[src/rtl/mem_access_ctrl_pkg.sv]
// mem_access_ctrl_pkg: op codes, default UART register addresses and FSM state encodings
package mem_access_ctrl_pkg;
    localparam int          MEM_OP_BUS     = 2;
    localparam logic [1:0]  MEM_OP_NOP     = 2'd0;
    localparam logic [1:0]  MEM_OP_READ    = 2'd1;
    localparam logic [1:0]  MEM_OP_WRITE   = 2'd2;
    localparam logic [15:0] UART_DATA_DEF  = 16'hBF00;
    localparam logic [15:0] UART_STAT_DEF  = 16'hBF01;
    typedef enum logic [3:0] {
        IDLE, RD, WR_SETUP, WR_PULSE, WR_HOLD, U_STAT, U_RD, U_WR, U_WAIT, DONE
    } state_t;
endpackage

[src/rtl/mem_access_ctrl_if.sv]
// mem_access_ctrl_if: pipeline request/response, SRAM pins and UART pins of the MEM-stage controller
//   slave  : controller side (takes requests, drives strobes)
//   master : pipeline + memory side
interface mem_access_ctrl_if #(
    parameter int RAM_ADDR_W = 18
);
    logic                  mem_req;
    logic [1:0]            mem_op;
    logic [15:0]           mem_addr;
    logic [15:0]           mem_wdata;
    logic [15:0]           mem_data;
    logic                  mem_done;
    logic                  mem_busy;
    logic [RAM_ADDR_W-1:0] ram_addr;
    logic [15:0]           ram_din;
    logic [15:0]           ram_dout;
    logic                  ram_dout_oe;
    logic                  ram_en_n;
    logic                  ram_oe_n;
    logic                  ram_we_n;
    logic                  uart_data_ready;
    logic                  uart_tbre;
    logic                  uart_tsre;
    logic                  uart_rdn;
    logic                  uart_wrn;
    modport slave (
        input  mem_req, mem_op, mem_addr, mem_wdata, ram_din, uart_data_ready, uart_tbre, uart_tsre,
        output mem_data, mem_done, mem_busy, ram_addr, ram_dout, ram_dout_oe, ram_en_n, ram_oe_n, ram_we_n,
               uart_rdn, uart_wrn
    );
    modport master (
        output mem_req, mem_op, mem_addr, mem_wdata, ram_din, uart_data_ready, uart_tbre, uart_tsre,
        input  mem_data, mem_done, mem_busy, ram_addr, ram_dout, ram_dout_oe, ram_en_n, ram_oe_n, ram_we_n,
               uart_rdn, uart_wrn
    );
endinterface

[src/rtl/mem_access_ctrl_uart.sv]
// uart_port_ctrl: UART strobes, status word and U_RD/U_WR/U_WAIT sequencing
//   state_i            : current controller state
//   uart_*_i           : UART receive-ready and transmitter-empty flags
//   rx_byte_i          : UART byte on the low half of the shared data bus
//   uart_rdn_o/wrn_o   : UART strobes, active low
//   dout_oe_o          : drive the data bus during a UART write
//   stat_o, rx_word_o  : status word and zero-extended received byte
//   next_o             : successor of the UART states
module uart_port_ctrl
    import mem_access_ctrl_pkg::*;
(
    input  state_t      state_i,
    input  logic        uart_data_ready_i,
    input  logic        uart_tbre_i,
    input  logic        uart_tsre_i,
    input  logic [7:0]  rx_byte_i,
    output logic        uart_rdn_o,
    output logic        uart_wrn_o,
    output logic        dout_oe_o,
    output logic [15:0] stat_o,
    output logic [15:0] rx_word_o,
    output state_t      next_o
);
    logic tx_empty;
    assign tx_empty   = uart_tbre_i & uart_tsre_i;
    assign stat_o     = {14'b0, uart_data_ready_i, tx_empty};
    assign rx_word_o  = {8'b0, rx_byte_i};
    assign uart_rdn_o = state_i != U_RD;
    assign uart_wrn_o = state_i != U_WR;
    // Data stays driven while waiting so the byte has hold time after the write strobe rises.
    assign dout_oe_o  = state_i inside {U_WR, U_WAIT};
    assign next_o     = state_i == U_WR ? U_WAIT : state_i == U_WAIT && !tx_empty ? U_WAIT : DONE;
endmodule

[src/rtl/mem_access_ctrl.sv]
// mem_access_ctrl: MEM-stage load/store sequencer for external SRAM and the UART register pair
//   clk, rst : clock, synchronous active-high reset
//   bus      : slave side of mem_access_ctrl_if (request/response, SRAM pins, UART pins)
module mem_access_ctrl
    import mem_access_ctrl_pkg::*;
#(
    parameter int          RAM_ADDR_W     = 18,
    parameter logic [15:0] UART_DATA_ADDR = UART_DATA_DEF,
    parameter logic [15:0] UART_STAT_ADDR = UART_STAT_DEF
) (
    input logic              clk,
    input logic              rst,
    mem_access_ctrl_if.slave bus
);
    state_t                state_q, state_d, start_st, u_next;
    logic [15:0]           data_q, data_d, dout_q, u_stat, u_rx;
    logic [RAM_ADDR_W-1:0] addr_q;
    logic                  accept, is_rd, is_wr, u_rdn, u_wrn, u_oe;

    uart_port_ctrl u_uart (
        .state_i          (state_q),
        .uart_data_ready_i(bus.uart_data_ready),
        .uart_tbre_i      (bus.uart_tbre),
        .uart_tsre_i      (bus.uart_tsre),
        .rx_byte_i        (bus.ram_din[7:0]),
        .uart_rdn_o       (u_rdn),
        .uart_wrn_o       (u_wrn),
        .dout_oe_o        (u_oe),
        .stat_o           (u_stat),
        .rx_word_o        (u_rx),
        .next_o           (u_next)
    );

    always_comb begin
        is_rd    = bus.mem_op == MEM_OP_READ;
        is_wr    = bus.mem_op == MEM_OP_WRITE;
        accept   = state_q == IDLE && bus.mem_req && (is_rd || is_wr);
        // Routing is decided on the accept edge, so later address changes cannot retarget the access.
        start_st = bus.mem_addr == UART_DATA_ADDR ? (is_wr ? U_WR : U_RD) :
                   bus.mem_addr == UART_STAT_ADDR ? U_STAT : is_wr ? WR_SETUP : RD;
        state_d  = state_q;
        case (state_q)
            IDLE:                  state_d = accept ? start_st : IDLE;
            RD:                    state_d = DONE;
            WR_SETUP:              state_d = WR_PULSE;
            WR_PULSE:              state_d = WR_HOLD;
            U_RD, U_WR, U_WAIT:    state_d = u_next;
            default:               state_d = IDLE;
        endcase
        // Status is captured on the accept edge so it is valid during its single done cycle.
        data_d = state_q == RD ? bus.ram_din : state_q == U_RD ? u_rx :
                 accept && is_rd && start_st == U_STAT ? u_stat : data_q;
    end

    always_ff @(posedge clk) begin
        if (rst) begin
            state_q <= IDLE;
            data_q  <= '0;
            dout_q  <= '0;
            addr_q  <= '0;
        end else begin
            state_q <= state_d;
            data_q  <= data_d;
            if (accept) begin
                addr_q <= RAM_ADDR_W'(bus.mem_addr);
                dout_q <= bus.mem_wdata;
            end
        end
    end

    assign bus.mem_data    = data_q;
    assign bus.mem_done    = state_q inside {WR_HOLD, U_STAT, DONE};
    assign bus.mem_busy    = state_q != IDLE;
    assign bus.ram_addr    = addr_q;
    assign bus.ram_dout    = dout_q;
    assign bus.ram_dout_oe = state_q inside {WR_SETUP, WR_PULSE, WR_HOLD} || u_oe;
    assign bus.ram_en_n    = !(state_q inside {RD, WR_SETUP, WR_PULSE, WR_HOLD});
    assign bus.ram_oe_n    = state_q != RD;
    assign bus.ram_we_n    = state_q != WR_PULSE;
    assign bus.uart_rdn    = u_rdn;
    assign bus.uart_wrn    = u_wrn;
endmodule

[src/flat_wrapper.sv]
// flat-port wrapper written by rule: the top's interface ports become plain ports
module mem_access_ctrl_flat import mem_access_ctrl_pkg::*;
#(
    parameter int          RAM_ADDR_W     = 18,
    parameter logic [15:0] UART_DATA_ADDR = UART_DATA_DEF,
    parameter logic [15:0] UART_STAT_ADDR = UART_STAT_DEF
)
  (clk, rst, bus_mem_req, bus_mem_op, bus_mem_addr, bus_mem_wdata, bus_ram_din, bus_uart_data_ready, bus_uart_tbre, bus_uart_tsre, bus_mem_data, bus_mem_done, bus_mem_busy, bus_ram_addr, bus_ram_dout, bus_ram_dout_oe, bus_ram_en_n, bus_ram_oe_n, bus_ram_we_n, bus_uart_rdn, bus_uart_wrn);
  mem_access_ctrl_if #(.RAM_ADDR_W(RAM_ADDR_W)) bus_i ();
  input logic clk;
  input logic rst;
  input wire logic [$bits(bus_i.mem_req)-1:0] bus_mem_req;
  input wire logic [$bits(bus_i.mem_op)-1:0] bus_mem_op;
  input wire logic [$bits(bus_i.mem_addr)-1:0] bus_mem_addr;
  input wire logic [$bits(bus_i.mem_wdata)-1:0] bus_mem_wdata;
  input wire logic [$bits(bus_i.ram_din)-1:0] bus_ram_din;
  input wire logic [$bits(bus_i.uart_data_ready)-1:0] bus_uart_data_ready;
  input wire logic [$bits(bus_i.uart_tbre)-1:0] bus_uart_tbre;
  input wire logic [$bits(bus_i.uart_tsre)-1:0] bus_uart_tsre;
  output wire logic [$bits(bus_i.mem_data)-1:0] bus_mem_data;
  output wire logic [$bits(bus_i.mem_done)-1:0] bus_mem_done;
  output wire logic [$bits(bus_i.mem_busy)-1:0] bus_mem_busy;
  output wire logic [$bits(bus_i.ram_addr)-1:0] bus_ram_addr;
  output wire logic [$bits(bus_i.ram_dout)-1:0] bus_ram_dout;
  output wire logic [$bits(bus_i.ram_dout_oe)-1:0] bus_ram_dout_oe;
  output wire logic [$bits(bus_i.ram_en_n)-1:0] bus_ram_en_n;
  output wire logic [$bits(bus_i.ram_oe_n)-1:0] bus_ram_oe_n;
  output wire logic [$bits(bus_i.ram_we_n)-1:0] bus_ram_we_n;
  output wire logic [$bits(bus_i.uart_rdn)-1:0] bus_uart_rdn;
  output wire logic [$bits(bus_i.uart_wrn)-1:0] bus_uart_wrn;
  assign bus_i.mem_req = bus_mem_req;
  assign bus_i.mem_op = bus_mem_op;
  assign bus_i.mem_addr = bus_mem_addr;
  assign bus_i.mem_wdata = bus_mem_wdata;
  assign bus_i.ram_din = bus_ram_din;
  assign bus_i.uart_data_ready = bus_uart_data_ready;
  assign bus_i.uart_tbre = bus_uart_tbre;
  assign bus_i.uart_tsre = bus_uart_tsre;
  assign bus_mem_data = bus_i.mem_data;
  assign bus_mem_done = bus_i.mem_done;
  assign bus_mem_busy = bus_i.mem_busy;
  assign bus_ram_addr = bus_i.ram_addr;
  assign bus_ram_dout = bus_i.ram_dout;
  assign bus_ram_dout_oe = bus_i.ram_dout_oe;
  assign bus_ram_en_n = bus_i.ram_en_n;
  assign bus_ram_oe_n = bus_i.ram_oe_n;
  assign bus_ram_we_n = bus_i.ram_we_n;
  assign bus_uart_rdn = bus_i.uart_rdn;
  assign bus_uart_wrn = bus_i.uart_wrn;
  mem_access_ctrl #(.RAM_ADDR_W(RAM_ADDR_W), .UART_DATA_ADDR(UART_DATA_ADDR), .UART_STAT_ADDR(UART_STAT_ADDR)) u_core (.clk(clk), .rst(rst), .bus(bus_i));
endmodule
[config.mk]
export PLATFORM = ihp-sg13g2
export DESIGN_NAME = mem_access_ctrl_flat
export DESIGN_NICKNAME = d
export VERILOG_FILES = /design/src/rtl/mem_access_ctrl_pkg.sv /design/src/rtl/mem_access_ctrl_if.sv /design/src/rtl/mem_access_ctrl_uart.sv /design/src/rtl/mem_access_ctrl.sv /design/src/flat_wrapper.sv
export SDC_FILE = /design/constraint.sdc
export NUM_CORES = 1
export LEC_CHECK = 0
export BUFFER_PORTS_ARGS = -buffer_cell sg13g2_buf_2
export CORE_UTILIZATION = 52
export DETAILED_ROUTE_END_ITERATION = 10
export HOLD_SLACK_MARGIN = 0.12
export PLACE_DENSITY = 0.78
export SYNTH_ARGS = -nofsm -noshare
export SYNTH_HDL_FRONTEND = slang
export SYNTH_HIERARCHICAL = 1
export SYNTH_SLANG_ARGS = --single-unit
[constraint.sdc]
create_clock -name clk -period 1.48 [get_ports clk]
set_clock_uncertainty 0.1 [all_clocks]
set_input_delay 0.074 -clock clk [delete_from_list [all_inputs] [get_ports clk]]
set_output_delay 0.074 -clock clk [all_outputs]
set_load 0.05 [all_outputs]
==> results of run 1 <==
==> how the worst max path moves through the flow <==
stage,slack [ps],startpoint,cells past startpoint,end
6_report,40,bus_mem_addr[1],9,u_core/bus.mem_data[7]
2_1_floorplan,140,u_core/state_q[1],8,u_core/bus.mem_data[10]
3_5_place_dp,40,u_core/state_q[0],7,u_core/bus.mem_data[11]
4_1_cts,10,u_core/state_q[0],7,u_core/bus.mem_data[11]
3_3_place_gp,80,u_core/state_q[0],7,u_core/bus.mem_data[7]
5_1_grt,0.8,u_core/state_q[1],6,u_core/bus.mem_data[11]
==> tightest hold or removal path, stage by stage <==
cell	delay [ps]
sg13g2_buf_2	60
sg13g2_nand2_1	40
sg13g2_a21oi_1	80
sg13g2_a22oi_1	90
sg13g2_or2_1	80
sg13g2_o21ai_1	40
==> area by class of cell <==
class | count | area share, %
Clock inverter | 4 | 0.260
Tie cell | 79 | 6.84
Timing Repair Buffer | 223 | 28.5
Inverter | 40 | 2.62
Clock buffer | 9 | 1.56
Sequential cell | 52 | 30.4
Multi-Input combinational cell | 249 | 29.8
==> per-stage QoR <==
| step | std cells | util, % | hold slack, ps | instance area, um^2 | setup WS, ps |
|---|---|---|---|---|---|
| finish | 656 | 77.7 | 164 | 8380 | 38.2 |
| CTS | 651 | 76.9 | 149 | 8280 | 13.3 |
| global placement | 584 | 67.3 | 143 | 7250 | 80.7 |
| floorplan | 490 | - | 78.4 | 6400 | 136 |
| global route | 656 | 77.7 | 200 | 8380 | 0.786 |
| detailed placement | 584 | 67.3 | 146 | 7250 | 38.6 |
==> cell families (layout without fill, tap and decap cells) <==
group                     Yosys count  after routing
xor gates and xnor gates            1              1
DFF                                52             52
AOI/OAI and AO/OA                  78             78
muxes                              18             18
and+or+nand+nor                   152            152
other                               4             79
buffers and inverters             110            276
==> metal layers <==
metal | global-route usage (%) | vias to the layer above | wire length (um)
Metal1 | - | 1780 | -
Metal2 | 29.5 | 1586 | 8240
Metal3 | 12.6 | 180 | 5320
Metal4 | 0.632 | 0 | 1160
Metal5 | 0 | - | 0
==> repair_timing <==
action                     in CTS  in global routing
hold buffers                   54                  0
setup buffers                   0                  5
gates resized for setup         0                 22
hold endpoints to repair       51                  0
setup endpoints to repair       0                 24
==> flip-flops by register name, indices dropped and copies added (netlist names) <==
name,flops
u_core/bus.ram_dout,16
u_core/bus.ram_addr,16
u_core/state_q,4
u_core/bus.mem_data,16
==> cell usage in the layout, fill, tap and decap left out <==
cell	Yosys	final
sg13g2_buf_2	4	124
sg13g2_nand2_1	68	68
sg13g2_dlygate4sd3_1	0	54
sg13g2_tiehi	2	53
sg13g2_dfrbpq_1	52	51
sg13g2_inv_1	40	43
sg13g2_buf_1	62	39
sg13g2_a21oi_1	35	35
sg13g2_tielo	2	26
sg13g2_nand2b_1	24	24
sg13g2_o21ai_1	23	23
sg13g2_mux2_1	18	18
sg13g2_a221oi_1	17	17
sg13g2_nand4_1	16	16
sg13g2_buf_4	1	14
sg13g2_nand3_1	7	7
sg13g2_nor2b_1	7	7
sg13g2_nor2_1	9	7
sg13g2_or2_1	5	5
sg13g2_nand3b_1	4	4
sg13g2_nor2_2	1	3
sg13g2_nor4_2	3	3
sg13g2_a22oi_1	3	3
sg13g2_and4_1	2	2
sg13g2_and2_1	3	2
sg13g2_xnor2_1	1	1
sg13g2_and3_2	0	1
sg13g2_nor3_1	1	1
sg13g2_inv_2	0	1
sg13g2_and2_2	0	1
sg13g2_and3_1	2	1
sg13g2_buf_8	3	1
sg13g2_dfrbpq_2	0	1
==> power by group <==
group          switching (mW)  internal (mW)
Combinational            1.15          0.659
Sequential             0.0949           2.23
Clock                   0.319          0.233
==> flow_metrics.tcl, run 1 <==
set metrics [dict create \
    antennaDiodeCount 0 \
    outcome "complete, no violations" \
    fin_tns_setup_ps 0 \
    drt_first_iter_violations 412 \
    ant_nets 0 \
    synth_top_area_share_pct 43.5 \
    critical_path_buf_inv_count 4 \
    timing.critical_path.cells "dlygate4sd3_1 -> buf_2 -> nand2b_1 -> nor4_2 -> nand3_1 -> buf_4 -> buf_1 -> a221oi_1 -> nand2b_1" \
    worstHoldEndpoint "u_core/state_q[0]" \
    num-nets-final 710 \
    num_vias 3546 \
    post-layout-total-power_mw 4.68 \
    worst_path_required_ps 1490 \
    setup_viol_count_final 0 \
    reg2reg_from "u_core/state_q[1]" \
    startpoint_type "input pin" \
    die-height_um 141 \
    critical_path.endpoint_type "flip-flop" \
    coreArea_um2 10800 \
    rr_endpoint "u_core/bus.mem_data[7]" \
    dieArea_um2 19900 \
    clk_pin_slew_worst_paths_ps 50 \
    min_from "bus_uart_tbre" \
    yosys_register_bits 52 \
    clock.fmax_mhz 694 \
    cts_tree "built" \
    initial_utilization_pct 54.3 \
    root_buffer "sg13g2_buf_4" \
    first_global_vias 3479 \
    synth_area_leader_cell "sg13g2_dfrbpq_1" \
    critical_path.top_delay_family "buffers and inverters" \
    grt_remaining_overflow 0 \
    num-fill-cells 466 \
    routed_wirelength_mm 14.7 \
    h-tree-depth 3 \
    rr_worst_depth 6 \
    drc_errors 0 \
    p_leak_nw 211 \
    drt_first_pass_iters 4 \
    timing.final.hold_violations 0 \
    final.period_utilization_pct 97.4 \
    power_density_nw_per_um2 559 \
    dp.final_hpwl_mm 10.3 \
    timing_worst_setup_path_type "input pin to flip-flop" \
    groute.usage.overall_pct 10.1 \
    vdd.ir_drop.worst_v 0.00518 \
    synthToLayoutAreaGrowth_pct 43.1 \
    syn-cell-area_um2 5850 \
    drive_gt1_share_pct 22.7 \
    worst_path_largest_cell_delay_ps 380 \
    portBuffers 111 \
    vias_per_cell 5.41 \
    grt_setup_unrepaired "no" \
    row_count 27 \
    timing.critical_path.mode_cell "sg13g2_nand2b_1" \
    timing.reg2reg.setup_slack_ps 100 \
    num_io_pins 114 \
    max_slew.worst_pin.slew_ps 182 \
    insertion_delay_ps 230 \
    maxSlewViolCount 0 \
    synth.yosys.seq_area_share_pct 43.5 \
    syn-instance-count 415 \
    fin_crit_ps 1440 \
    critical_path.max_fanout 6 \
    die_w_um 141 \
    ys.warnings.count 5 \
    multiInputGateArea_um2 2500 \
    yosys.area_share.simple_pct 22.9 \
    min_path_cells 6 \
    first_pass_grt_wire_length_mm 22.9 \
    clk_path_buf_depth 2 \
    slew_headroom_pct 92.8 \
    globalplace.congestion 0.496 \
    well_tap_count 0 \
    xor_and_xnor_fraction_of_the_mapped_netlist_area_pct 0.248 \
    grt_start_max_net_pins 9 \
    most_frequently_used_cell_type_in_the_post_synthesis_netlist "sg13g2_nand2_1" \
    post_synth_mux_area_share_pct 5.58 \
    yosys_most_used_dff "sg13g2_dfrbpq_1" \
    combinational_family_with_the_most_area_after_synthesis "simple AND/OR/NAND/NOR gates" \
    synth.top_cells.by_count "68 x sg13g2_nand2_1, 62 x sg13g2_buf_1, 52 x sg13g2_dfrbpq_1, 40 x sg13g2_inv_1, 35 x sg13g2_a21oi_1" \
    complex_gate_fraction_of_the_synthesized_area_pct 13.8 \
    antenna_violations_before_repair 0 \
    drv_cap 0 \
    holdCritPathClass "input pin to flip-flop" \
    numClockSinks 52 \
    cts_buffers 9 \
    critical_path.slowest_cell "sg13g2_dlygate4sd3_1" \
    synthesis.area_per_instance_um2 14.1 \
    register_area_um2 2550 \
    drv_fanout 0 \
    synthDistinctLibCells 28 \
    worst_ep_arrival_time_ps 1450 \
    synth_top_cells_by_area "sg13g2_dfrbpq_1 44%, sg13g2_nand2_1 8.4%, sg13g2_buf_1 7.7%" \
    post_drt_wl_per_cell_um 22.4 \
]
Note: power is estimated with default switching activity, not from simulation.
==> inputs of run 2 (changes only) <==
==> constraint.sdc (replaced) <==
create_clock -name clk -period 1.48 [get_ports clk]
set_clock_uncertainty 0.1 [all_clocks]
set_input_delay 0.296 -clock clk [delete_from_list [all_inputs] [get_ports clk]]
set_output_delay 0.296 -clock clk [all_outputs]
set_load 0.05 [all_outputs]
==> run 2 against run 1 <==
Net effect: via count down 12%; combinational power down 7%; critical path depth down 2; first-iteration DRC count down 42%; total power down 2.6%; sequential share of layout area up 3.3 points; register-to-register slack better by 20 ps; die area unchanged; hold slack worse by 29 ps.
==> flow_metrics.tcl, run 2 (synthesis results as in run 1) <==
set metrics [dict create \
    outcome "complete, no violations" \
    fin_hold_ws_ps 135 \
    drc_errors 0 \
    cts_buffers 9 \
    critical_path.slowest_cell "sg13g2_dfrbpq_2" \
    grt_remaining_overflow 0 \
    max_slew.worst_pin.slew_ps 190 \
    multiInputGateArea_um2 2490 \
    slew_headroom_pct 92.4 \
    final.period_utilization_pct 97.7 \
    timing.final.hold_violations 0 \
    coreArea_um2 10800 \
    antennaDiodeCount 0 \
    drv_fanout 0 \
    row_count 27 \
    first_global_vias 3067 \
    clk_path_buf_depth 2 \
    drt_first_iter_violations 241 \
    portBuffers 111 \
    worst_path_largest_cell_delay_ps 210 \
    worst_ep_arrival_time_ps 1050 \
    die-height_um 141 \
    num_io_pins 114 \
    timing_worst_setup_path_type "flip-flop to output pin" \
    post_drt_wl_per_cell_um 20.6 \
    vdd.ir_drop.worst_v 0.0143 \
    power_density_nw_per_um2 602 \
    register_area_um2 2550 \
    p_leak_nw 233 \
    critical_path_buf_inv_count 3 \
    metal4_usage_pct 0.258 \
    drive_gt1_share_pct 24.2 \
    wl_metal4_um 332 \
    antenna_violations_before_repair 0 \
    fin_tns_setup_ps 0 \
    critical_path.endpoint_type "output pin" \
    dp.final_hpwl_mm 10.3 \
    maxSlewViolCount 0 \
    routed_wirelength_mm 12.4 \
    synthToLayoutAreaGrowth_pct 29.4 \
    grt_most_used_layer "Metal2" \
    initial_utilization_pct 54.3 \
    numClockSinks 52 \
    grt_start_max_net_pins 9 \
    fin_crit_ps 1450 \
    timing.critical_path.cells "buf_8 -> nand3b_1 -> nor2_2 -> or2_1 -> inv_1 -> o21ai_1 -> buf_4" \
    groute.usage.overall_pct 8.56 \
    drv_cap 0 \
    drt_first_pass_iters 4 \
    globalplace.congestion 0.496 \
    startpoint_type "flip-flop" \
    min_path_cells 3 \
    metal3_wirelength_mm 4.88 \
    cts_tree "built" \
    insertion_delay_ps 230 \
    rr_worst_depth 7 \
    holdCritPathClass "input pin to flip-flop" \
    gr-usage-metal3_pct 12.0 \
    layout.cells.most_common "sg13g2_buf_2" \
    critical_path.top_delay_family "simple AND/OR/NAND/NOR gates" \
    die_w_um 141 \
    dieArea_um2 19900 \
    num-nets-final 658 \
    clock.fmax_mhz 691 \
    setup_viol_count_final 0 \
    vias_per_cell 5.17 \
    worst_path_required_ps 1080 \
    num-fill-cells 577 \
    root_buffer "sg13g2_buf_4" \
    drt-metal2-wl_mm 7.20 \
    clk_pin_slew_worst_paths_ps 50 \
    num_vias 3122 \
    grt_setup_unrepaired "yes" \
    h-tree-depth 3 \
    path_depth 7 \
    pre_cts_slack_ps -10.2 \
    postLayoutSetupSlackWorst_ps 33.4 \
    ant_nets 0 \
    gr-usage-metal2_pct 23.4 \
    well_tap_count 0 \
    first_pass_grt_wire_length_mm 19.6 \
    critical_path.max_fanout 7 \
    most-common-layout-cells "116 x sg13g2_buf_2, 68 x sg13g2_nand2_1, 53 x sg13g2_tiehi" \
]
[run 2: final timing paths]
path                            from                      end  slack (ps)
max                u_core/state_q[1]          bus_ram_dout_oe          30
max reg2reg        u_core/state_q[0]   u_core/bus.mem_data[5]         120
min reg2reg  u_core/bus.ram_dout[13]  u_core/bus.ram_dout[13]         200
min                bus_mem_wdata[10]  u_core/bus.ram_dout[10]         140
[run 2: what timing repair did]
action	in CTS	in global routing
endpoints found under the setup margin	4	36
resized for setup	7	10
endpoints found under the hold margin	1	1
pin swaps	0	4
hold buffers	1	1
gates cloned	0	0
setup buffers	1	5
[run 2: final cells by class]
class / instances / area share (%)
multi-input combinational: 249 / 32.9
inverter: 40 / 2.88
sequential: 52 / 33.7
clock inverter: 4 / 0.288
tie: 79 / 7.57
clock buffer: 9 / 1.73
timing repair buffer: 171 / 20.8
[run 2: metal layers]
metal / vias to the layer above / part of all wire [%]
Metal3: 71 / 39
Metal2: 1370 / 58
Metal4: 0 / 2.7
Metal5: - / 0
Metal1: 1681 / -
[run 2: stage by stage]
step	instance area, um^2	util [%]	power, mW	cells
floorplan	6400	-	3.49	490
global placement	7280	67.6	3.94	583
detailed placement	7280	67.6	3.98	583
CTS	7490	69.5	4.54	598
global route	7570	70.3	4.80	604
finish	7570	70.3	4.56	604
[run 2: worst register-to-register path, stage delays in order, from the launching register on]
cell and delay, ps:
sg13g2_dfrbpq_2 220, sg13g2_nor4_2 160, sg13g2_and4_1 170, sg13g2_nand3_1 100, sg13g2_buf_4 120, sg13g2_buf_4 90
sg13g2_a221oi_1 160, sg13g2_nand2b_1 100
[run 2: report_power, final]
part / internal (mW) / switching [mW] / total (mW)
logic: 0.596 / 1.09 / 1.69
clock network: 0.233 / 0.304 / 0.537
registers: 2.23 / 0.0995 / 2.33
==> inputs of run 3 (changes only) <==
--- a/config.mk
+++ b/config.mk
@@ -10,6 +10,7 @@
 export DETAILED_ROUTE_END_ITERATION = 10
 export HOLD_SLACK_MARGIN = 0.12
 export PLACE_DENSITY = 0.78
+export RECOVER_POWER = 100
 export SYNTH_ARGS = -nofsm -noshare
 export SYNTH_HDL_FRONTEND = slang
 export SYNTH_HIERARCHICAL = 1
==> run 3 against run 2 <==
Net effect: clock power is essentially flat; sequential cell count is the same; hold slack gained 1.5 ps; die area is the same; register-to-register slack lost 40 ps; combinational power shrank 4%; clock-buffer cell count is the same; first-iteration DRC count grew 2.5%; non-clock buffer count is the same; via count shrank 1.2%; critical path type unchanged; largest power group unchanged.
==> flow_metrics.tcl, run 3 (synthesis results as in run 1) <==
set metrics [dict create \
    worst_path_largest_cell_delay_ps 210 \
    drv_fanout 0 \
    min_from "bus_mem_wdata[10]" \
    initial_utilization_pct 54.3 \
    metal3_wirelength_mm 4.77 \
    slew_headroom_pct 90.1 \
    reg2reg_from "u_core/state_q[0]" \
    coreArea_um2 10800 \
    vdd.ir_drop.worst_v 0.00975 \
    row_count 27 \
    startpoint_type "flip-flop" \
    sw_frac_of_total_pct 33.1 \
    vias_per_cell 5.10 \
    p_leak_nw 232 \
    wl_metal4_um 341 \
    first_global_vias 3067 \
    grt_most_used_layer "Metal2" \
    cts_tree "built" \
    worstHoldEndpoint "u_core/bus.ram_dout[10]" \
    antenna_violations_before_repair 0 \
    maxSlewViolCount 0 \
    die-height_um 141 \
    cts_buffers 9 \
    timing.reg2reg.setup_slack_ps 80 \
    num_vias 3083 \
    setup_viol_count_final 0 \
    drt_first_iter_violations 247 \
    clk_path_buf_depth 2 \
    postLayoutSetupSlackWorst_ps 36.6 \
    rr_endpoint "u_core/bus.ram_addr[5]" \
    portBuffers 111 \
    dp.final_hpwl_mm 10.3 \
    routed_wirelength_mm 12.3 \
    well_tap_count 0 \
    drive_gt1_share_pct 15.7 \
    p_seq_share_pct 51.8 \
    power_density_nw_per_um2 602 \
    num_io_pins 114 \
    root_buffer "sg13g2_buf_4" \
    drc_errors 0 \
    drt-metal2-wl_mm 7.20 \
    groute.usage.overall_pct 8.56 \
    grt_start_max_net_pins 9 \
    globalplace.congestion 0.496 \
    most-common-layout-cells "93 x sg13g2_buf_1, 68 x sg13g2_nand2_1, 67 x sg13g2_buf_2" \
    min_path_cells 3 \
    num-nets-final 658 \
    dieArea_um2 19900 \
    gr-usage-metal2_pct 23.4 \
    layout.cells.most_common "sg13g2_buf_1" \
    stdcell_count 604 \
    fin_crit_ps 1440 \
    power_report.internal_total_mw 3.01 \
    final.period_utilization_pct 97.5 \
    critical_path.max_fanout 7 \
    drv_cap 0 \
    critical_path.slowest_cell "sg13g2_dfrbpq_2" \
    num-fill-cells 601 \
    max_slew.worst_pin.slew_ps 248 \
    clk_pin_slew_worst_paths_ps 50 \
    h-tree-depth 3 \
    sw_power_mw 1.49 \
    worst_path_required_ps 1080 \
    die_w_um 141 \
    register_area_um2 2550 \
    pre_cts_slack_ps -10.2 \
    metal4_usage_pct 0.258 \
    antennaDiodeCount 0 \
    holdCritPathClass "input pin to flip-flop" \
    post_drt_wl_per_cell_um 20.4 \
    timing.critical_path.cells "buf_8 -> nand3b_1 -> nor2_2 -> or2_1 -> inv_1 -> o21ai_1 -> buf_4" \
    clock.fmax_mhz 693 \
    timing_worst_setup_path_type "flip-flop to output pin" \
    synthToLayoutAreaGrowth_pct 27.6 \
    ant_nets 0 \
    timing.final.hold_violations 0 \
    drt_first_pass_iters 4 \
    first_pass_grt_wire_length_mm 19.6 \
    numClockSinks 52 \
    grt_setup_unrepaired "yes" \
    critical_path.endpoint_type "output pin" \
    placed_cells 583 \
    worst_ep_arrival_time_ps 1050 \
    gr-usage-metal3_pct 12.0 \
    grt_remaining_overflow 0 \
    comb_power_share_pct 36.3 \
    share_of_power_burned_in_the_clock_network_pct 11.9 \
    multiInputGateArea_um2 2490 \
    insertion_delay_ps 230 \
    outcome "complete, no violations" \
    rr_worst_depth 7 \
]
-- run 3: cell types whose count changed in the layout (fill, tap and decap cells not counted) --
cell	delta
sg13g2_buf_1	+50
sg13g2_buf_2	-49
sg13g2_and3_1	+1
sg13g2_and3_2	-1
sg13g2_buf_8	-1
-- run 3: through the flow --
step	utilization, %	area [um^2]	total power [mW]	hold slack, ps	TNS (ps)
finish	69.3	7470	4.50	137	0
floorplan	-	6400	3.49	300	0
global placement	67.6	7280	3.94	184	0
CTS	69.5	7490	4.54	125	0
detailed placement	67.6	7280	3.98	192	-10.3
global route	69.3	7470	4.74	122	-209
-- run 3: worst max path at each step --
stage	slack, ps	end	cells past startpoint	from
after floorplan	110	bus_ram_dout_oe	4	u_core/state_q[1]
after global routing	-50	bus_ram_dout_oe	6	u_core/state_q[1]
after detailed placement	-10	u_core/bus.mem_data[9]	8	bus_mem_addr[14]
after CTS	5	bus_ram_dout_oe	5	u_core/state_q[0]
final	40	bus_ram_dout_oe	7	u_core/state_q[1]
after global placement	20	u_core/bus.mem_data[5]	8	bus_mem_addr[3]
-- run 3: cell type report --
cell class,instances,share of cell area (%)
Timing Repair Buffer,171,19.7
Sequential cell,52,34.2
Tie cell,79,7.68
Inverter,40,2.92
Multi-Input combinational cell,249,33.4
Clock inverter,4,0.292
Clock buffer,9,1.75
-- run 3: power by group through the flow --
stage	registers [mW]	logic, mW	clock network (mW)
finish	2.33	1.63	0.535
global route	2.35	1.78	0.616
CTS	2.34	1.64	0.563
detailed placement	2.36	1.62	0
global placement	2.35	1.59	0
floorplan	2.67	0.813	0
-- run 3: what timing repair did --
action                                 in CTS  in global routing
endpoints found under the hold margin       1                  1
setup buffers                               1                  5
setup endpoints to repair                   4                 36
hold buffers                                1                  1
pin swaps                                   0                  4
gates resized for setup                     7                 10
-- run 3: critical path, delay by kind of cell (launching register included) --
kind | cells | cell delay, ps
AO/OA/AOI/OAI | 1 | 40
AND/OR/NAND/NOR | 3 | 300
buffers and inverters | 3 | 270
flip-flops | 1 | 210
-- run 3: routing by layer --
layer	share of wire, %	vias to the layer above
Metal5	0	-
Metal4	2.8	0
Metal3	39	64
Metal2	58	1338
Metal1	-	1681
